File: config.mk
export PLATFORM = ihp-sg13g2
export DESIGN_NAME = sm_controller
export DESIGN_NICKNAME = d
export VERILOG_FILES = /design/src/rtl/sm_controller.sv
export SDC_FILE = /design/constraint.sdc
export NUM_CORES = 1
export LEC_CHECK = 0
export BUFFER_PORTS_ARGS = -buffer_cell sg13g2_buf_2
export CORE_AREA = 30 30 93 96
export CTS_BUF_LIST = sg13g2_buf_4
export CTS_CLUSTER_DIAMETER = 40
export DETAILED_ROUTE_END_ITERATION = 6
export DIE_AREA = 0 0 123 126
export SKIP_LAST_GASP = 1
export SLEW_MARGIN = 25
export SYNTH_ARGS = -nofsm -noshare
export SYNTH_HDL_FRONTEND = slang
export SYNTH_SLANG_ARGS = --single-unit
export TNS_END_PERCENT = 10
File: constraint.sdc
create_clock -name clk -period 1.2 [get_ports clk]
set_clock_uncertainty 0.15 [all_clocks]
set_input_delay 0.18 -clock clk [delete_from_list [all_inputs] [get_ports clk]]
set_output_delay 0.18 -clock clk [all_outputs]
set_load 0.05 [all_outputs]
File: src/rtl/sm_controller.sv
// sm_controller: Moore FSM sequencing the register-file/ALU datapath; define SM_ILLEGAL_TRAP_EN to trap illegal instructions in ERR.
module sm_controller #(
    parameter int START_LEVEL = 1
) (
    input  logic       clk,
    input  logic       reset,
    input  logic       s,
    input  logic [2:0] opcode,
    input  logic [1:0] op,
    output logic       w,
    output logic       done,
    output logic [2:0] nsel,
    output logic       loada,
    output logic       loadb,
    output logic       loadc,
    output logic       loads,
    output logic       asel,
    output logic       bsel,
    output logic [1:0] vsel,
    output logic       write,
    output logic       err
);
    typedef enum logic [3:0] {
        S_WAIT, S_DECODE, S_GET_A, S_GET_B, S_ALU, S_CMP, S_WR_REG, S_WR_IMM
`ifdef SM_ILLEGAL_TRAP_EN
        , S_ERR
`endif
    } state_t;
    state_t st, nxt;
    logic [4:0] cls;
    logic armed, accept;
    assign accept = (st == S_WAIT) && s && ((START_LEVEL != 0) || armed);
    // armed records that s was seen low in WAIT since the last accept
    always_ff @(posedge clk or posedge reset) begin
        if (reset) begin
            st <= S_WAIT;
            cls <= 5'd0;
            armed <= 1'b1;
        end else begin
            st <= nxt;
            if (accept) cls <= {opcode, op};
            armed <= accept ? 1'b0 : ((st == S_WAIT && !s) ? 1'b1 : armed);
        end
    end
    always_comb begin
        nxt = st;
        w = 1'b0;
        done = 1'b0;
        nsel = 3'b000;
        loada = 1'b0;
        loadb = 1'b0;
        loadc = 1'b0;
        loads = 1'b0;
        asel = 1'b0;
        bsel = 1'b0;
        vsel = 2'b00;
        write = 1'b0;
        err = 1'b0;
        case (st)
            S_WAIT: begin
                w = 1'b1;
                nxt = accept ? S_DECODE : S_WAIT;
            end
            S_DECODE: begin
                case (cls)
                    5'b110_10: nxt = S_WR_IMM;
                    5'b110_00, 5'b101_11: nxt = S_GET_B;
                    5'b101_00, 5'b101_10, 5'b101_01: nxt = S_GET_A;
`ifdef SM_ILLEGAL_TRAP_EN
                    default: nxt = S_ERR;
`else
                    default: nxt = S_WAIT;
`endif
                endcase
            end
            S_GET_A: begin
                nsel = 3'b100;
                loada = 1'b1;
                nxt = S_GET_B;
            end
            S_GET_B: begin
                nsel = 3'b001;
                loadb = 1'b1;
                nxt = (cls == 5'b101_01) ? S_CMP : S_ALU;
            end
            S_ALU: begin
                loadc = 1'b1;
                asel = (cls == 5'b110_00);
                nxt = S_WR_REG;
            end
            S_CMP: begin
                loads = 1'b1;
                done = 1'b1;
                nxt = S_WAIT;
            end
            S_WR_REG: begin
                nsel = 3'b010;
                write = 1'b1;
                done = 1'b1;
                nxt = S_WAIT;
            end
            S_WR_IMM: begin
                nsel = 3'b100;
                vsel = 2'b10;
                write = 1'b1;
                done = 1'b1;
                nxt = S_WAIT;
            end
`ifdef SM_ILLEGAL_TRAP_EN
            S_ERR: err = 1'b1;
`endif
            default: nxt = S_WAIT;
        endcase
    end
endmodule
==> flow_summary.toml, run 1 <==
[floorplan]
core_area_um2 = 4010
rows = 17
taps = 0
io_pins = 23
fp.dieW_um = 123
start_util = 0.2172
die_area_um2 = 15500
dieHeight_um = 126

[detailed_routing]
metal2Wirelength_um = 884
drcViolationCount = 0
routed_wl_um = 2034
wl_per_cell_um = 26.08
wl_metal3_um = 1143
drt-initial-drc-count = 9
wl_metal4_um = 6
vias_per_cell = 5.141
via_count = 401
drtPass1Iterations = 2
drt.antenna.violating_nets = 0

[yosys]
syn_area_per_cell_um2 = 15.83
syn-instance-count = 55
yosysTopAreaCellShare = 0.4500
yosysUniqueCellTypes = 22
synth.area.top_cells = "dfrbpq_1, mux2_1, and2_1"
netlist_area_um2 = 870.9
ys_warn_count = 1
synth_top_cell_by_area = "dfrbpq_1"
ys_seq_elements = 8
ys_seq_area_frac = 0.4500

[critical_path]
worst_path_max_delay_cell = "dfrbpq_1"
reg2reg_slack_ns = 0.20
r2r-end = "cls[2]"
reg2reg_from = "st[2]"
worstPathMaxFanout = 6
worstPathRequired_ns = 0.87
cp_data_arrival_time_ns = 0.84
path_class = "reg -> out"
crit_path_end_kind = "output pin"
start_kind = "register"
slowest_delay_ns = 0.24
reg2reg_depth = 4
path_cells = "buf_1 -> and2_1 -> buf_2"

[timing]
layout_min_cycle_time_ns = 1.166
hold_violations = 0
finalMaxSlewViolations = 0
final.setup.worst_slack_ns = 0.03397
worst_pin_slew_ns = 0.2090
fmax_mhz = 857.6
relSlewSlack = 0.9166
setup_viol = 0
period_share = 0.9717
fanout_violations = 0
rsz0062_at_grt = "yes"

[power_and_ir_drop]
ir_worst_vdd_v = 0.005454
p_per_area_nw_per_um2 = 1169
p_total_mw = 1.332
p_leak_nw = 183.7

[worst_hold_path]
whs_path_depth = 2
worstHoldPathType = "in -> reg"
hold_end = "cls[1]"
worstHoldStart = "op[1]"

[finish]
n_antenna_cell = 0
final_layout_size_suffix_gt1_frac = 0.4103
syn_to_final_growth_pct = 30.83
final_nets = 88
nFillCells = 285

[clocking]
cts.htree.levels = 1
cts_setup_buffers = 0
cts_root_buffer = "buf_4"
cts.sinks = 8
cts_tree = "built"
clkTransAtPathRegs_ns = 0.03
cts_hold_buf = 0
clockBufferDepth = 2
clock_latency_ns = 0.16
numCtsBuffers = 3

[global_route]
metal4_usage = 0
grt_pass1_vias = 414
gr-usage-metal2 = 0.03257
metal3_usage = 0.03895
grt_busiest_layer = "Metal3"
overflow = 0
grt.total_usage = 0.01817
grt_first_pass_wirelength_um = 2858
grt_antenna_before_repair = 0
grt_max_degree = 9

[flow_run]
max-cap-violations = 0

[place]
io_buffers = 19
post-dp-hpwl_um = 1728
dp_slack_ns = 0.1478
globalplace.congestion = 0.5233

[run_status]
status = "complete, no violations"
-- synth_stat cells, drive strengths merged --
cell type,number
or2,1
mux2,5
and2,6
a21oi,1
and4,1
buf,5
nand2,3
xor2,1
inv,3
dfrbpq,8
tielo,1
nand2b,3
o21ai,4
a22oi,1
nor2,2
nor3,3
and3,1
nor2b,6
-- flip-flops by register name (all words and copies together), names as in the netlist --
register,cells
st,3
cls,5
-- layout make-up --
type	count	area, µm²	share of cell area
Tie cell	3	21.77	0.01911
Inverter	3	16.33	0.01433
Timing Repair Buffer	23	228.6	0.2006
Clock buffer	3	43.55	0.03822
Sequential cell	8	395.5	0.3471
Multi-Input combinational cell	38	433.6	0.3806
-- power by group --
part           total [mW]  internal, mW  switching (mW)
logic               0.565         0.245           0.320
registers           0.621         0.533          0.0877
clock network       0.145        0.0912          0.0540
-- per-layer routing --
layer | vias up | part of all wire
Metal1 | 225 | -
Metal2 | 174 | 0.43
Metal3 | 2 | 0.56
Metal4 | 0 | 0.0029
Metal5 | - | 0
-- timing repair --
action | CTS | global route
endpoints found under the setup margin | 3 | 8
pin swaps | 0 | 2
resized for setup | 4 | 6
-- cells by family (layout without fill, tap and decap cells) --
kind of cell | Yosys count | after routing | synth area share
AO/OA/AOI/OAI | 6 | 6 | 0.06454
XOR/XNOR | 1 | 1 | 0.01667
buffers and inverters | 8 | 29 | 0.06875
flip-flops | 8 | 8 | 0.4500
multiplexers | 5 | 5 | 0.1042
other | 1 | 3 | 0.008334
AND/OR/NAND/NOR | 26 | 26 | 0.2875
-- per-stage QoR --
stage / utilization / instance area (µm²) / hold WS (ns) / cells / TNS, ns
2_1_floorplan: - / 892.7 / 0.1580 / 57 / -0.07670
3_5_place_dp: 0.2620 / 1051 / 0.1734 / 75 / 0
6_report: 0.2842 / 1139 / 0.06052 / 78 / 0
4_1_cts: 0.2778 / 1114 / 0.05581 / 78 / -0.001262
3_3_place_gp: 0.2620 / 1051 / 0.1701 / 75 / 0
5_1_grt: 0.2842 / 1139 / 0.05383 / 78 / -0.07809
-- critical path, delay by kind of cell, from the launching register on --
| family | cells | cell delay, ns |
|---|---|---|
| buffers and inverters | 2 | 0.31 |
| DFF | 1 | 0.24 |
| and+or+nand+nor | 1 | 0.12 |
-- cells in the final DEF (no fill, tap or decap) --
| cell | Yosys | routed |
|---|---|---|
| buf_1 | 4 | 3 |
| buf_2 | 0 | 17 |
| and3_1 | 1 | 1 |
| xor2_1 | 1 | 1 |
| buf_8 | 0 | 1 |
| mux2_1 | 5 | 5 |
| nand2_2 | 1 | 2 |
| nor2_2 | 0 | 1 |
| and4_1 | 1 | 1 |
| a22oi_1 | 1 | 1 |
| o21ai_1 | 4 | 4 |
| nor2b_2 | 1 | 1 |
| nor3_2 | 1 | 3 |
| tielo | 1 | 3 |
| dfrbpq_1 | 8 | 6 |
| nand2_1 | 2 | 1 |
| buf_4 | 1 | 5 |
| a21oi_1 | 1 | 1 |
| nor2b_1 | 5 | 5 |
| nor2_1 | 2 | 1 |
| and2_1 | 6 | 6 |
| inv_1 | 3 | 3 |
| or2_1 | 1 | 1 |
| dfrbpq_2 | 0 | 2 |
| nand2b_1 | 3 | 3 |
-- how the worst max path moves through the flow --
| stage | slack [ns] | endpoint | depth (start not counted) | start |
|---|---|---|---|---|
| after floorplan | -0.08 | nsel[1] | 3 | st[1] |
| after global placement | 0.15 | asel | 4 | st[0] |
| after detailed placement | 0.15 | asel | 4 | st[0] |
| after CTS | -0.001 | nsel[2] | 4 | st[0] |
| after global routing | -0.03 | asel | 5 | cls[3] |
| final | 0.03 | loadb | 3 | st[1] |
(Power assumes the default switching activity.)
==> inputs of run 2 (changes only) <==
CTS_BUF_LIST = not set   (was sg13g2_buf_4)
==> run 2 against run 1 <==
Compared with the run above:
- largest cell class unchanged
- final cell count did not move
- via count rose by 0.25%
- global-route usage barely moved
- sequential power barely moved
- die area did not move
- critical path depth rose by 1
- combinational power barely moved
- count of clock-buffer cells in the layout did not move
- largest power group unchanged
- worst setup slack improved by 0.0066 ns
- register-to-register slack barely moved
- sequential share of layout area rose by 0.62 points
==> flow_summary.toml, run 2 (synthesized netlist as in run 1, its figures left out) <==
[run_status]
status = "complete, no violations"

[global_route]
grt_antenna_before_repair = 0
gr-usage-metal2 = 0.03048
grt_first_pass_wirelength_um = 2836
grt_pass1_vias = 418
grt.total_usage = 0.01798
metal4_usage = 0
grt_busiest_layer = "Metal3"
metal3_usage = 0.03985
grt_max_degree = 9
overflow = 0

[detailed_routing]
wl_per_cell_um = 25.87
wl_metal3_um = 1145
drt.antenna.violating_nets = 0
routed_wl_um = 2018
wl_metal4_um = 23
via_count = 402
metal2Wirelength_um = 848
drcViolationCount = 0
drt-initial-drc-count = 10
drtPass1Iterations = 4
vias_per_cell = 5.154

[timing]
final.setup.worst_slack_ns = 0.04061
hold_violations = 0
finalMaxSlewViolations = 0
worst_pin_slew_ns = 0.2077
layout_min_cycle_time_ns = 1.159
setup_viol = 0
rsz0062_at_grt = "yes"
period_share = 0.9662
fmax_mhz = 862.5
fin_setup_tns_ns = 0
relSlewSlack = 0.9172
fanout_violations = 0
hold_slack_ns = 0.07191

[finish]
largest_reg_flops = 5
fin_util = 0.2792
final_nets = 88
multi_input_area_um2 = 433.6
layout.cells.non_filler = 78
n_antenna_cell = 0
largest_registers = "cls (5), st (3)"
final_layout_size_suffix_gt1_frac = 0.4231
final_common_cell = "buf_2"
regMostFlops = "cls"
final_cell_mix = "buf_2, and2_1, dfrbpq_1"
nFillCells = 282
fin_area_um2 = 1119
syn_to_final_growth_pct = 28.54
regArea_um2 = 395.5

[critical_path]
reg2reg_slack_ns = 0.19
r2r-end = "cls[2]"
crit_path_end_kind = "output pin"
worstPathMaxFanout = 8
reg2reg_from = "st[2]"
path_class = "reg -> out"
reg2reg_depth = 4
start_kind = "register"
worstPathRequired_ns = 0.87
cp_data_arrival_time_ns = 0.83

[clocking]
cts_root_buffer = "buf_2"
cts.htree.levels = 1
cts_hold_buf = 0
cts_setup_buffers = 0
clockBufferDepth = 2
clock_latency_ns = 0.15
cts_tree = "built"
cts.sinks = 8
numCtsBuffers = 3
clkTransAtPathRegs_ns = 0.04

[floorplan]
dieHeight_um = 126
fp.dieW_um = 123
io_pins = 23
core_area_um2 = 4010
taps = 0
die_area_um2 = 15500
rows = 17
start_util = 0.2172

[place]
dp_slack_ns = 0.1478
io_buffers = 19
post-dp-hpwl_um = 1728
dpl.cell_count = 75
dpl_cell_area_um2 = 1051
globalplace.congestion = 0.5233

[worst_hold_path]
hold_end = "cls[1]"
worstHoldPathType = "in -> reg"
whs_path_depth = 2
worstHoldStart = "op[1]"

[power_and_ir_drop]
p_per_area_nw_per_um2 = 1145
p_total_mw = 1.282
p_leak_nw = 185.2
ir_worst_vdd_v = 0.005175

[flow_run]
max-cap-violations = 0
## run 2: cell count changes in the layout (fill, tap and decap cells not counted)
cell   previous run  this run
buf_2            17        22
buf_4             5         1
buf_1             3         2
## run 2: how the worst max path moves through the flow
stage            from      end  slack (ns)
6_report        st[2]    loada        0.04
5_1_grt        cls[3]     asel       -0.04
4_1_cts         st[2]    loada       -0.01
3_5_place_dp    st[0]     asel        0.15
3_3_place_gp    st[0]     asel        0.15
2_1_floorplan   st[1]  nsel[1]       -0.08
## run 2: cell type report
cell class / count / share of cell area
timing repair buffer: 23 / 0.2010
clock buffer: 3 / 0.02431
tie: 3 / 0.01945
sequential: 8 / 0.3533
inverter: 3 / 0.01459
multi-input combinational: 38 / 0.3874
## run 2: timing repair
item / CTS / global route
endpoints found under the setup margin: 3 / 8
pin swaps: 0 / 2
gates resized for setup: 1 / 9
## run 2: report_power, final
group | internal (mW) | total, mW | switching, mW
registers | 0.532 | 0.618 | 0.0861
logic | 0.243 | 0.563 | 0.321
clock network | 0.0492 | 0.101 | 0.0511
## run 2: routing by layer
| layer | share of wire | vias up |
|---|---|---|
| Metal1 | - | 225 |
| Metal2 | 0.42 | 171 |
| Metal3 | 0.57 | 6 |
| Metal4 | 0.011 | 0 |
| Metal5 | 0 | - |
## run 2: worst max-delay path, cell delays in order (launching register included)
cell      delay (ns)
dfrbpq_2        0.22
buf_1           0.10
nor2_1          0.11
and2_1          0.13
buf_4           0.13
==> inputs of run 3 (changes only) <==
CELL_PAD_IN_SITES_DETAIL_PLACEMENT = 0   (was not set)
CELL_PAD_IN_SITES_GLOBAL_PLACEMENT = 2   (was not set)
PLACE_DENSITY_LB_ADDON = 0.1   (was not set)
==> run 3 against run 2 <==
Compared with the run above:
- combinational power is 3% higher
- non-clock buffer count is 2 higher
- total power up 1.1%
- register-to-register slack got worse by 0.04 ns
- sequential power fell by 1%
- critical path depth unchanged
- count of clock-buffer cells in the layout did not move
==> flow_summary.toml, run 3 (synthesized netlist as in run 1, its figures left out) <==
[detailed_routing]
drtPass1Iterations = 2
drcViolationCount = 0
drt.antenna.violating_nets = 0
routed_wl_um = 2131
wl_metal3_um = 1082
metal2Wirelength_um = 1038
drt-initial-drc-count = 12
vias_per_cell = 5.225
wl_per_cell_um = 26.64
wl_metal4_um = 10
via_count = 418
dr.max_layer_used = "Metal4"

[timing]
fmax_mhz = 860.7
hold_slack_ns = 0.06221
hold_violations = 0
fanout_violations = 0
fin_setup_tns_ns = 0
layout_min_cycle_time_ns = 1.162
worst_pin_slew_ns = 0.2212
rsz0062_at_grt = "yes"
period_share = 0.9682
finalMaxSlewViolations = 0
relSlewSlack = 0.9118
setup_viol = 0

[finish]
regMostFlops = "cls"
final_layout_size_suffix_gt1_frac = 0.4250
syn_to_final_growth_pct = 31.88
final_nets = 90
n_antenna_cell = 0
largest_reg_flops = 5
largest_registers = "cls (5), st (3)"
final_cell_mix = "buf_2, and2_1, dfrbpq_1"
final_common_cell = "buf_2"

[critical_path]
worstPathRequired_ns = 0.87
cp_data_arrival_time_ns = 0.83
start_kind = "register"
crit_path_end_kind = "output pin"
worstPathMaxFanout = 6
path_class = "reg -> out"

[floorplan]
dieHeight_um = 126
start_util = 0.2172
fp.dieW_um = 123
io_pins = 23
die_area_um2 = 15500
core_area_um2 = 4010
taps = 0
rows = 17

[power_and_ir_drop]
p_total_mw = 1.296
sw_frac_of_total = 0.3620
pwr-share-clk = 0.082
p_seq_frac = 0.472
ir_worst_vdd_v = 0.003682
p_leak_nw = 183.5
comb_power_share = 0.447
p_int_mw = 0.8269
p_per_area_nw_per_um2 = 1129
netSwitchingPower_mw = 0.4693

[place]
post-dp-hpwl_um = 1799
globalplace.congestion = 0.5141
io_buffers = 19

[global_route]
grt.total_usage = 0.01972
grt_antenna_before_repair = 0
grt_pass1_vias = 472
grt_max_degree = 9
overflow = 0
grt_first_pass_wirelength_um = 3146

[clocking]
clockBufferDepth = 2
cts.sinks = 8
numCtsBuffers = 3
cts.htree.levels = 1
cts_root_buffer = "buf_2"
clock_latency_ns = 0.15
clkTransAtPathRegs_ns = 0.05
cts_tree = "built"

[flow_run]
max-cap-violations = 0

[worst_hold_path]
worstHoldPathType = "in -> reg"

[run_status]
status = "complete, no violations"
## run 3: routing by layer
| metal | vias to the layer above | global-route usage |
|---|---|---|
| Metal1 | 230 | - |
| Metal2 | 186 | 0.04661 |
| Metal4 | 0 | 0 |
| Metal5 | - | 0 |
| Metal3 | 2 | 0.03377 |
## run 3: repair_timing
item,4_1_cts,5_1_grt
pin swaps,1,2
setup buffers,1,0
gates resized for setup,4,8
hold buffers,0,0
gates cloned,0,0
setup endpoints to repair,3,6
## run 3: final timing paths
kind                            slack (ns)    from  depth (start not counted)       to
worst max-delay path                  0.04   st[1]                          4  vsel[1]
worst min-delay path                  0.06   op[1]                          2   cls[1]
worst max register to register        0.15   st[0]                          4   cls[4]
worst min register to register        0.18  cls[3]                          1   cls[3]
max in group asynchronous             0.62   reset                          2   cls[4]
min in group asynchronous             0.26   reset                          2    st[2]
## run 3: power by group through the flow
stage	Combinational (mW)	Sequential (mW)	Clock, mW
after floorplan	0.425	0.593	0
after global placement	0.577	0.604	0
after detailed placement	0.564	0.606	0
after CTS	0.574	0.601	0.108
after global routing	0.637	0.626	0.121
final	0.579	0.611	0.106
## run 3: area by class of cell
cell class | instances | area [µm²]
timing repair buffer | 25 | 246.8
fill | 281 | 2861
clock buffer | 3 | 27.22
inverter | 3 | 16.33
tie | 3 | 21.77
sequential | 8 | 395.5
multi-input combinational | 38 | 440.9
## run 3: worst max-delay path: stages, from the launching register on
cell and delay, ns:
dfrbpq_1 0.21, buf_2 0.12, and2_1 0.12, and2_1 0.09, buf_2 0.14
## run 3: per-stage QoR
step | setup slack (ns) | cells | cell area, µm² | utilization
floorplan | -0.07670 | 57 | 892.7 | -
global placement | 0.1311 | 76 | 1058 | 0.2638
detailed placement | 0.1325 | 76 | 1058 | 0.2638
CTS | -0.01258 | 80 | 1114 | 0.2778
global route | -0.01456 | 80 | 1149 | 0.2864
finish | 0.03812 | 80 | 1149 | 0.2864
